`src/rtl/stopwatch_counter.sv`:
```
// stopwatch_counter: BCD mm:ss stopwatch core with run/pause/adjust FSM and blinking display enable
module stopwatch_counter #(
  parameter int MIN_MAX = 59,
  parameter int SEC_MAX = 59
) (
  input  logic       CLK,
  input  logic       RST,
  input  logic       ONE_HZ,
  input  logic       ADJ_TICK,
  input  logic       PAUSE,
  input  logic       ADJ,
  input  logic       SEL,
  output logic [3:0] MT,
  output logic [3:0] MO,
  output logic [3:0] ST,
  output logic [3:0] SO,
  output logic       EN,
  output logic [1:0] STATE
);
  typedef enum logic [1:0] {RUN = 2'b00, PAUSED = 2'b01, ADJUST = 2'b10} state_t;
  localparam logic [3:0] MT_MAX = 4'(MIN_MAX / 10);
  localparam logic [3:0] MO_TOP = 4'(MIN_MAX % 10);
  localparam logic [3:0] ST_MAX = 4'(SEC_MAX / 10);
  localparam logic [3:0] SO_TOP = 4'(SEC_MAX % 10);
  state_t state_q, state_d, saved_q, saved_d;
  logic [3:0] mt_q, mt_d, mo_q, mo_d, st_q, st_d, so_q, so_d;
  logic en_q, en_d;
  logic [8:0] sec_n, min_n;
  logic run_inc, adj_s, adj_m;
  // Returns {carry, tens, ones}; out-of-range digits behave as if at their max.
  function automatic logic [8:0] bcd_inc(input logic [3:0] t, o, tm, om);
    logic t_top, o_top;
    t_top = t >= tm;
    o_top = o >= (t_top ? om : 4'd9);
    return o_top ? (t_top ? 9'h100 : {1'b0, t + 4'd1, 4'd0}) : {1'b0, t_top ? tm : t, o + 4'd1};
  endfunction
  always_comb begin
    sec_n   = bcd_inc(st_q, so_q, ST_MAX, SO_TOP);
    min_n   = bcd_inc(mt_q, mo_q, MT_MAX, MO_TOP);
    run_inc = state_q == RUN && ONE_HZ;
    adj_s   = state_q == ADJUST && ADJ_TICK && SEL;
    adj_m   = state_q == ADJUST && ADJ_TICK && !SEL;
    saved_d = (state_q != ADJUST && ADJ) ? state_q : saved_q;
    state_d = state_q == ADJUST ? (ADJ ? ADJUST : saved_q)
            : ADJ ? ADJUST
            : PAUSE ? (state_q == RUN ? PAUSED : RUN)
            : state_q;
    {st_d, so_d} = (run_inc || adj_s) ? sec_n[7:0] : {st_q, so_q};
    {mt_d, mo_d} = (adj_m || (run_inc && sec_n[8])) ? min_n[7:0] : {mt_q, mo_q};
    en_d    = (state_q == ADJUST && ADJ) ? en_q ^ ADJ_TICK : 1'b1;
  end
  always_ff @(posedge CLK) begin
    if (RST) begin
      state_q <= RUN;
      saved_q <= RUN;
      mt_q    <= '0;
      mo_q    <= '0;
      st_q    <= '0;
      so_q    <= '0;
      en_q    <= 1'b1;
    end else begin
      state_q <= state_d;
      saved_q <= saved_d;
      mt_q    <= mt_d;
      mo_q    <= mo_d;
      st_q    <= st_d;
      so_q    <= so_d;
      en_q    <= en_d;
    end
  end
  assign MT    = mt_q;
  assign MO    = mo_q;
  assign ST    = st_q;
  assign SO    = so_q;
  assign EN    = en_q;
  assign STATE = state_q;
endmodule

```
`config.mk`:
```
export PLATFORM = asap7
export DESIGN_NAME = stopwatch_counter
export DESIGN_NICKNAME = d
export VERILOG_FILES = /design/src/rtl/stopwatch_counter.sv
export SDC_FILE = /design/constraint.sdc
export NUM_CORES = 1
export LEC_CHECK = 0
export BUFFER_PORTS_ARGS = -buffer_cell BUFx2_ASAP7_75t_R
export CAP_MARGIN = 5
export CORE_MARGIN = 1.2
export CORE_UTILIZATION = 60
export CORNER = WC
export DETAILED_ROUTE_END_ITERATION = 8
export PLACE_DENSITY = 0.95
export RECOVER_POWER = 100
export SYNTH_ARGS = -nofsm -noshare
export SYNTH_HDL_FRONTEND = slang
export SYNTH_SLANG_ARGS = --single-unit
export TNS_END_PERCENT = 30
```
`constraint.sdc`:
```
# times in ps, capacitances in fF
create_clock -name CLK -period 1099 [get_ports CLK]
set_input_delay 54.95 -clock CLK [delete_from_list [all_inputs] [get_ports CLK]]
set_output_delay 54.95 -clock CLK [all_outputs]
set_load 10 [all_outputs]
```
==> results of run 1 <==
stage by stage:
stage / std cells / utilization / instance area (um2) / total power [mW] / worst slack, ps
2_1_floorplan: 146 / - / 18.2 / 0.0253 / 703
3_3_place_gp: 193 / 0.701 / 19.6 / 0.0262 / 633
3_5_place_dp: 193 / 0.701 / 19.6 / 0.0263 / 626
4_1_cts: 197 / 0.711 / 19.9 / 0.0334 / 617
5_1_grt: 197 / 0.711 / 19.9 / 0.0343 / 596
6_report: 197 / 0.711 / 19.9 / 0.0333 / 614
report_power, final:
part	switching (mW)	internal [mW]
logic	0.00490	0.00263
registers	0.00103	0.0168
clock network	0.00478	0.00289
worst register-to-register path, stage by stage (launching register included):
cell      delay [ps]
DFFHQNx1         137
INVx1             88
OR5x1            131
NAND2x1           57
AO33x2            53
final cells by class:
cell class,instances,area (um2),share of cell area
multi-input cells,85,10.0,0.505
flip-flops and latches,19,5.54,0.278
repair buffers,23,1.68,0.0842
inverters,26,1.15,0.0579
well taps,38,1.11,0.0557
clock buffers,4,0.292,0.0147
tie cells,2,0.0875,0.00440
synthesized netlist by cell type:
| master | number |
|---|---|
| AND4x1 | 2 |
| AOI211x1 | 3 |
| OR4x1 | 5 |
| AND4x2 | 2 |
| AO33x2 | 1 |
| OR3x1 | 2 |
| NAND2x1 | 6 |
| BUFx2 | 6 |
| AND5x1 | 2 |
| AO31x2 | 4 |
| OA211x2 | 3 |
| OR4x2 | 1 |
| INVx1 | 25 |
| OA31x2 | 4 |
| OA221x2 | 1 |
| AOI21x1 | 4 |
| AO221x1 | 2 |
| TIELOx1 | 1 |
| OR2x2 | 1 |
| AO21x1 | 6 |
| OA21x2 | 9 |
| NOR2x1 | 4 |
| AND3x1 | 10 |
| BUFx3 | 3 |
| INVx2 | 1 |
| BUFx6f | 1 |
| XNOR2x2 | 1 |
| OR5x1 | 4 |
| BUFx5 | 3 |
| AND2x2 | 3 |
| AO32x1 | 5 |
| DFFHQNx1 | 19 |
| BUFx8 | 1 |
sequential cells by signal, summed over array words and instances, names as in the netlist:
| register | cells |
|---|---|
| STATE | 2 |
| MT | 3 |
| MO | 4 |
| ST | 3 |
| EN | 1 |
| SO | 4 |
| saved_q | 2 |
worst max-delay path by stage:
| stage | slack, ps | cells after the start | endpoint |
|---|---|---|---|
| after floorplan | 703 | 6 | SO[3] |
| after global placement | 633 | 4 | MT[1] |
| after detailed placement | 626 | 4 | MT[1] |
| after CTS | 617 | 4 | MT[1] |
| after global routing | 596 | 4 | MT[1] |
| final | 614 | 4 | MT[1] |
cells by family (layout without fill, tap and decap cells):
| kind of cell | after synthesis | after routing | synth area share |
|---|---|---|---|
| other | 1 | 2 | 0.00241 |
| XOR/XNOR | 1 | 1 | 0.00884 |
| flip-flops | 19 | 19 | 0.305 |
| AND/OR/NAND/NOR | 42 | 42 | 0.222 |
| buffers and inverters | 40 | 53 | 0.139 |
| AO/OA/AOI/OAI | 42 | 42 | 0.322 |
per-layer routing:
| metal | global-route usage | vias up |
|---|---|---|
| M7 | 0 | - |
| M6 | 0 | 0 |
| M5 | 0.0196 | 0 |
| M4 | 0.0232 | 14 |
| M3 | 0.144 | 71 |
| M2 | 0.141 | 736 |
| M1 | - | 544 |
==> metrics.md, run 1 <==
| Metric | Value |
|---|---|
| Status | finished, final reports clean |
| Hold-fix buffers at CTS | 0 |
| Sequential area share after synthesis | 0.305 |
| Num ports | 26 |
| Crit path DAT | 531 ps |
| DR pass1 iterations | 3 |
| Die ar. | 62.4 um2 |
| H-tree levels | 1 |
| Root Driver | BUFx2 |
| CP startpoint | STATE[0] |
| Worst r2r dst | MT[1] |
| Post-CTS Resized | 0 |
| Post-Syn Area | 18.2 um2 |
| RePlAce Congestion | 0.502 |
| M4 routed WL | 33 um |
| Port bufs | 23 |
| Data required time of the critical path | 1145 ps |
| Gr ovfl total | 0 |
| Number of synthesized register bits | 19 |
| Leading post-synthesis cells by cell area | DFFHQNx1 (31%), INVx1 (6.0%), AO31x2 (5.1%) |
| Synth cell types | 33 |
| Yosys top cell area share | 0.305 |
| Fraction of layout cells with a size suffix above 1 | 0.365 |
| Uppermost layer routed | M5 |
| Initial DRC Count | 17 |
| CP delay by family, top | simple AND/OR/NAND/NOR gates |
| Clock transition at the registers of the reported paths | 50 ps |
| Total number of vias | 1365 |
| Core area | 28.0 um2 |
| Clock Sinks | 19 |
| LEAKAGE | 239 nW |
| Worst Min Path Start | ADJ |
| Crit Reg-Reg Startpoint | STATE[0] |
| Overall Global Routing Usage | 0.0676 |
| Final hold violation count | 0 |
| RSZ-0062 raised after global routing | false |
| Post-route DRC | 0 |
| Pwr/cell area | 1670 nW/um2 |
| Leading area contributor after synthesis | DFFHQNx1 |
| Hold WC Path Type | primary input to flop |
| Routed length per placed instance | 1.68 um |
| FMAX | 2060 MHz |
| Vias in the first global route | 1286 |
| R2R cell count | 4 |
| Critical path cell sequence | INVx1 > OR5x1 > NAND2x1 > AO33x2 |
| Synth-to-Final Area Change | 9.64% |
| Die Wd | 7.90 um |
| Routed wl M3 | 166 um |
| Final WL | 331 um |
| Hold Path Cell Cnt | 3 |
| Worst setup EP type | flop |
| Skew-Pair Late Insertion Delay | 67 ps |
| Worst R2R Setup Slack | 614 ps |
| Clock skew | 5.64 ps |
| Nature of the critical path startpoint | flop |
| Tcrit/Tclk final | 0.442 |
| Pin count of the biggest net entering global routing | 17 |
| Count of final setup violators | 0 |
| Clock Tree Buf Depth | 2 |
| Diode count | 0 |
| Global-route wire length before repair | 550 um |
| Row count | 19 |
| Worst-margin pin slew | 165 ps |
| Total number of yosys warnings | 1 |
| Setup Buffers After CTS | 0 |
| Mean post-synth cell area | 0.125 um2 |
| Worst path slowest cell | DFFHQNx1 |
| Layout fillers | 140 |
| Max_cap viols | 0 |
| CTS tree | built |
| Effective utilization at floorplan | 0.649 |
| Antenna Nets Post-Route | 0 |
| Die height | 7.90 um |
| Critical Path Max Stage Delay | 137 ps |
| Dpl hpwl | 254 um |
| CTS buffer count | 3 |
| CP Class | flop to flop |
| Commonest non-fill, non-tap cell in the layout | BUFx2 |
| Hold EP | STATE[0] |
| M2 WL | 116 um |
| Post-route setup TNS | 0 ps |
| Via-per-instance ratio | 6.93 |
| WHS | 22.5 ps |
| CP Buf/Inv Count | 1 |
| Syn Inst Count | 145 |
| Leading cell types in the layout, fill and taps excluded | BUFx2 (27), INVx1 (25), DFFHQNx1 (19) |
| Nets | 167 |
| VDD IR-drop max | 0.856 mV |
| Worst-path fanout max | 12 |
| Fin. max-slew vios | 0 |
| Post-layout min period | 485 ps |
| Worst rel slew slack | 0.485 |
No activity file was read; power rests on OpenSTA's default activity.
==> run 2, diff against run 1 <==
--- a/config.mk
+++ b/config.mk
@@ -8,10 +8,10 @@
 export BUFFER_PORTS_ARGS = -buffer_cell BUFx2_ASAP7_75t_R
 export CAP_MARGIN = 5
 export CORE_MARGIN = 1.2
-export CORE_UTILIZATION = 60
+export CORE_UTILIZATION = 50
 export CORNER = WC
 export DETAILED_ROUTE_END_ITERATION = 8
-export PLACE_DENSITY = 0.95
+export PLACE_DENSITY = 0.89
 export RECOVER_POWER = 100
 export SYNTH_ARGS = -nofsm -noshare
 export SYNTH_HDL_FRONTEND = slang
==> constraint.sdc (replaced) <==
# times in ps, capacitances in fF
create_clock -name CLK -period 420 [get_ports CLK]
set_input_delay 21 -clock CLK [delete_from_list [all_inputs] [get_ports CLK]]
set_output_delay 21 -clock CLK [all_outputs]
set_load 10 [all_outputs]
==> metrics.md, run 2 (same netlist as run 1, synthesis figures left out) <==
| Metric | Value |
|---|---|
| Nets | 178 (was 167) |
| Hold EP | STATE[0] (unchanged) |
| Die ar. | 71.0 um2 (was 62.4 um2) |
| Worst R2R Setup Slack | 26 ps (was 614 ps) |
| Clock transition at the registers of the reported paths | 54 ps (was 50 ps) |
| Hold Path Cell Cnt | 4 (was 3) |
| Skew-Pair Late Insertion Delay | 69 ps (was 67 ps) |
| Fin. max-slew vios | 0 (unchanged) |
| Worst Min Path Start | PAUSE (was ADJ) |
| Pin count of the biggest net entering global routing | 17 (unchanged) |
| Layout fillers | 179 (was 140) |
| Commonest non-fill, non-tap cell in the layout | BUFx2 (unchanged) |
| M2 WL | 126 um (was 116 um) |
| Status | finished, final reports clean (unchanged) |
| Num ports | 26 (unchanged) |
| Diode count | 0 (unchanged) |
| Die Wd | 8.43 um (was 7.90 um) |
| Post-Layout Cell Count | 212 (was 197) |
| RePlAce Congestion | 0.494 (was 0.502) |
| Worst r2r dst | MO[0] (was MT[1]) |
| Data required time of the critical path | 475 ps (was 1145 ps) |
| CP Class | flop to flop (unchanged) |
| Crit Reg-Reg Startpoint | ST[1] (was STATE[0]) |
| R2R cell count | 5 (was 4) |
| Dpl hpwl | 266 um (was 254 um) |
| Gr ovfl total | 0 (unchanged) |
| Post-route DRC | 0 (unchanged) |
| Routed wl M3 | 185 um (was 166 um) |
| Synth-to-Final Area Change | 15.3% (was 9.64%) |
| Tcrit/Tclk final | 0.938 (was 0.442) |
| Clock Sinks | 19 (unchanged) |
| Die height | 8.43 um (was 7.90 um) |
| Vias in the first global route | 1377 (was 1286) |
| Max_cap viols | 0 (unchanged) |
| H-tree levels | 1 (unchanged) |
| Post-route setup TNS | 0 ps (unchanged) |
| Post-layout util | 0.622 (was 0.711) |
| Overall Global Routing Usage | 0.0672 (was 0.0676) |
| Total power | 0.0946 mW (was 0.0333 mW) |
| Placed inst area | 20.4 um2 (was 19.6 um2) |
| Pwr/cell area | 4520 nW/um2 (was 1670 nW/um2) |
| Clock skew | 7.30 ps (was 5.64 ps) |
| Antenna Nets Post-Route | 0 (unchanged) |
| Via-per-instance ratio | 6.83 (was 6.93) |
| Worst-path fanout max | 8 (was 12) |
| Routed length per placed instance | 1.71 um (was 1.68 um) |
| Clock Tree Buf Depth | 2 (unchanged) |
| Total number of vias | 1448 (was 1365) |
| VDD IR-drop max | 1.86 mV (was 0.856 mV) |
| Final WL | 363 um (was 331 um) |
| DR pass1 iterations | 2 (was 3) |
| Row count | 21 (was 19) |
| Placed Cells | 206 (was 193) |
| Hold WC Path Type | primary input to flop (unchanged) |
| Crit path DAT | 449 ps (was 531 ps) |
| LEAKAGE | 256 nW (was 239 nW) |
| Worst rel slew slack | 0.468 (was 0.485) |
| CTS tree | built (unchanged) |
| Root Driver | BUFx2 (unchanged) |
| Leading cell types in the layout, fill and taps excluded | BUFx2 (37), INVx1 (26), DFFHQNx1 (19) (was BUFx2 (27), INVx1 (25), DFFHQNx1 (19)) |
| Final hold violation count | 0 (unchanged) |
| Post-route cell area | 20.9 um2 (was 19.9 um2) |
| Worst setup EP type | flop (unchanged) |
| CTS buffer count | 3 (unchanged) |
| Fraction of layout cells with a size suffix above 1 | 0.400 (was 0.365) |
| Global-route wire length before repair | 607 um (was 550 um) |
| Post-CTS Resized | 0 (unchanged) |
| FMAX | 2540 MHz (was 2060 MHz) |
| Initial DRC Count | 33 (was 17) |
| Worst-margin pin slew | 170 ps (was 165 ps) |
| Effective utilization at floorplan | 0.539 (was 0.649) |
| Count of final setup violators | 0 (unchanged) |
| Nature of the critical path startpoint | flop (unchanged) |
| Core area | 33.7 um2 (was 28.0 um2) |
| M4 routed WL | 39 um (was 33 um) |
| Post-layout min period | 394 ps (was 485 ps) |
| Port bufs | 23 (unchanged) |
| RSZ-0062 raised after global routing | false (unchanged) |
## run 2: power by group
| part | internal [mW] | total, mW | switching [mW] |
|---|---|---|---|
| Combinational | 0.00760 | 0.0222 | 0.0144 |
| Sequential | 0.0440 | 0.0457 | 0.00165 |
| Clock | 0.0136 | 0.0267 | 0.0131 |
## run 2: cell type report
| type | count | area, um2 | share of cell area |
|---|---|---|---|
| timing repair buffer | 34 | 2.48 | 0.118 |
| clock buffer | 4 | 0.423 | 0.0202 |
| tap | 42 | 1.22 | 0.0585 |
| tie | 2 | 0.0875 | 0.00418 |
| sequential | 19 | 5.54 | 0.265 |
| inverter | 26 | 1.14 | 0.0543 |
| multi-input combinational | 85 | 10.0 | 0.480 |
## run 2: worst max path at each step
stage	start	end	slack, ps	depth (start not counted)
global route	ST[1]	MO[0]	18	5
CTS	ST[1]	MO[0]	28	5
detailed placement	ST[1]	MO[0]	34	5
global placement	ST[0]	MO[0]	43	5
finish	ST[1]	MO[0]	26	5
floorplan	STATE[1]	SO[3]	24	6
## run 2: what timing repair did
item	in CTS	in global routing
setup buffers	0	0
hold buffers	2	0
endpoints found under the hold margin	4	0
## run 2: per-stage QoR
| stage | hold slack [ps] | worst slack (ps) |
|---|---|---|
| 3_3_place_gp | 69.4 | 43.0 |
| 5_1_grt | 9.73 | 18.2 |
| 4_1_cts | 10.3 | 27.9 |
| 3_5_place_dp | 71.9 | 33.8 |
| 6_report | 12.0 | 26.1 |
| 2_1_floorplan | 31.1 | 23.6 |
## run 2: per-layer routing
metal,track usage,part of all wire,vias up
M1,-,-,566
M6,0,0,0
M7,0,0,-
M3,0.137,0.51,109
M4,0.0298,0.11,17
M2,0.143,0.35,756
M5,0.0180,0.033,0
## run 2: critical path, cell delays in order, from the launching register on
cell      delay, ps
DFFHQNx1        102
AND2x2           43
OR5x1           110
BUFx2            58
AOI211x1         26
OA21x2           39
==> run 3, diff against run 2 <==
--- a/config.mk
+++ b/config.mk
@@ -7,10 +7,12 @@
 export LEC_CHECK = 0
 export BUFFER_PORTS_ARGS = -buffer_cell BUFx2_ASAP7_75t_R
 export CAP_MARGIN = 5
+export CORE_ASPECT_RATIO = 1.2
 export CORE_MARGIN = 1.2
 export CORE_UTILIZATION = 50
 export CORNER = WC
 export DETAILED_ROUTE_END_ITERATION = 8
+export HOLD_SLACK_MARGIN = 3.0
 export PLACE_DENSITY = 0.89
 export RECOVER_POWER = 100
 export SYNTH_ARGS = -nofsm -noshare
==> constraint.sdc (replaced) <==
# times in ps, capacitances in fF
create_clock -name CLK -period 420 [get_ports CLK]
set_input_delay 84 -clock CLK [delete_from_list [all_inputs] [get_ports CLK]]
set_output_delay 84 -clock CLK [all_outputs]
set_load 10 [all_outputs]
==> metrics.md, run 3 (same netlist as run 1, synthesis figures left out) <==
| Metric | Value |
|---|---|
| WHS | 51.5 ps (was 12.0 ps) |
| Post-route DRC | 0 (unchanged) |
| Nets | 178 (unchanged) |
| Final hold violation count | 0 (unchanged) |
| Pwr/cell area | 4230 nW/um2 (was 4520 nW/um2) |
| Initial DRC Count | 26 (was 33) |
| Final WL | 358 um (was 363 um) |
| Worst-margin pin slew | 133 ps (was 170 ps) |
| Via-per-instance ratio | 6.63 (was 6.83) |
| Post-CTS Resized | 0 (unchanged) |
| Commonest non-fill, non-tap cell in the layout | BUFx2 (unchanged) |
| Die height | 9 um (was 8.43 um) |
| Total number of vias | 1432 (was 1448) |
| Num ports | 26 (unchanged) |
| Count of final setup violators | 0 (unchanged) |
| CTS tree | built (unchanged) |
| Tcrit/Tclk final | 0.961 (was 0.938) |
| Diode count | 0 (unchanged) |
| LEAKAGE | 253 nW (was 256 nW) |
| Max_cap viols | 0 (unchanged) |
| Leading cell types in the layout, fill and taps excluded | BUFx2 (38), INVx1 (26), DFFHQNx1 (19) (was BUFx2 (37), INVx1 (26), DFFHQNx1 (19)) |
| Hold WC Path Type | primary input to flop (unchanged) |
| DR pass1 iterations | 2 (unchanged) |
| Hold-fix buffers at CTS | 0 (was 2) |
| Gr ovfl total | 0 (unchanged) |
| Nature of the critical path startpoint | flop (unchanged) |
| Fraction of layout cells with a size suffix above 1 | 0.400 (unchanged) |
| Fin. max-slew vios | 0 (unchanged) |
| Vias in the first global route | 1331 (was 1377) |
| CP Class | flop to flop (unchanged) |
| Effective utilization at floorplan | 0.536 (was 0.539) |
| R2R cell count | 5 (unchanged) |
| Post-layout util | 0.618 (was 0.622) |
| Overall Global Routing Usage | 0.0645 (was 0.0672) |
| Die Wd | 7.90 um (was 8.43 um) |
| RePlAce Congestion | 0.486 (was 0.494) |
| Worst-path fanout max | 9 (was 8) |
| Data required time of the critical path | 469 ps (was 475 ps) |
| Root Driver | BUFx2 (unchanged) |
| Hold Path Cell Cnt | 3 (was 4) |
| Synth-to-Final Area Change | 15.3% (about the same) |
| Row count | 23 (was 21) |
| Worst setup EP type | flop (unchanged) |
| Pin count of the biggest net entering global routing | 13 (was 17) |
| Dpl hpwl | 277 um (was 266 um) |
| Total power | 0.0885 mW (was 0.0946 mW) |
| Worst rel slew slack | 0.585 (was 0.468) |
| Setup Buffers After CTS | 0 (unchanged) |
| VDD IR-drop max | 3.37 mV (was 1.86 mV) |
| Post-route cell area | 20.9 um2 (about the same) |
| Clock skew | 6.85 ps (was 7.30 ps) |
| Placed inst area | 20.6 um2 (was 20.4 um2) |
| Status | finished, final reports clean (unchanged) |
| Crit path DAT | 452 ps (was 449 ps) |
| Post-layout min period | 403 ps (was 394 ps) |
| Routed length per placed instance | 1.66 um (was 1.71 um) |
| Skew-Pair Late Insertion Delay | 69 ps (about the same) |
| Worst R2R Setup Slack | 17 ps (was 26 ps) |
| Clock Tree Buf Depth | 2 (unchanged) |
| Clock Sinks | 19 (unchanged) |
| H-tree levels | 1 (unchanged) |
| Clock transition at the registers of the reported paths | 54 ps (about the same) |
| Core area | 33.9 um2 (was 33.7 um2) |
| CTS buffer count | 3 (unchanged) |
| FMAX | 2480 MHz (was 2540 MHz) |
| Post-route setup TNS | 0 ps (unchanged) |
| Port bufs | 23 (unchanged) |
| RSZ-0062 raised after global routing | false (unchanged) |
| Antenna Nets Post-Route | 0 (unchanged) |
| Global-route wire length before repair | 588 um (was 607 um) |
| Die ar. | 71.1 um2 (was 71.0 um2) |
run 3: routing by layer:
layer	GRT usage	wire [um]	vias up
M3	0.134	179	100
M1	-	-	566
M2	0.135	122	750
M4	0.0192	36	16
M6	0	0	0
M7	0	0	-
M5	0.0246	19	0
run 3: report_power, final:
group	total (mW)	switching [mW]	internal [mW]
clock network	0.0209	0.0133	0.00756
logic	0.0220	0.0142	0.00758
registers	0.0456	0.00161	0.0440
total	0.0885	0.0292	0.0591
run 3: stage by stage:
stage               setup slack [ps]  instances
floorplan                       23.6        146
global placement                36.7        212
detailed placement              28.2        212
CTS                             22.9        216
global route                    8.95        216
finish                          16.6        216
run 3: worst paths after layout:
| path | to | from |
|---|---|---|
| max | MT[2] | ST[1] |
| min reg2reg | saved_q[0] | saved_q[0] |
| min | STATE[0] | ADJ |
| max reg2reg | MT[2] | ST[1] |
run 3: critical path: stages (launching register included):
cell and delay (ps):
DFFHQNx1 102, AND2x2 43, OR5x1 114, BUFx2 56, AOI21x1 22, OA31x2 45
run 3: cell type report:
class	count	area, um2
timing repair buffer	34	2.48
fill	178	12.9
multi-input combinational	85	10.0
tap	46	1.34
clock buffer	4	0.292
sequential	19	5.54
tie	2	0.0875
inverter	26	1.14
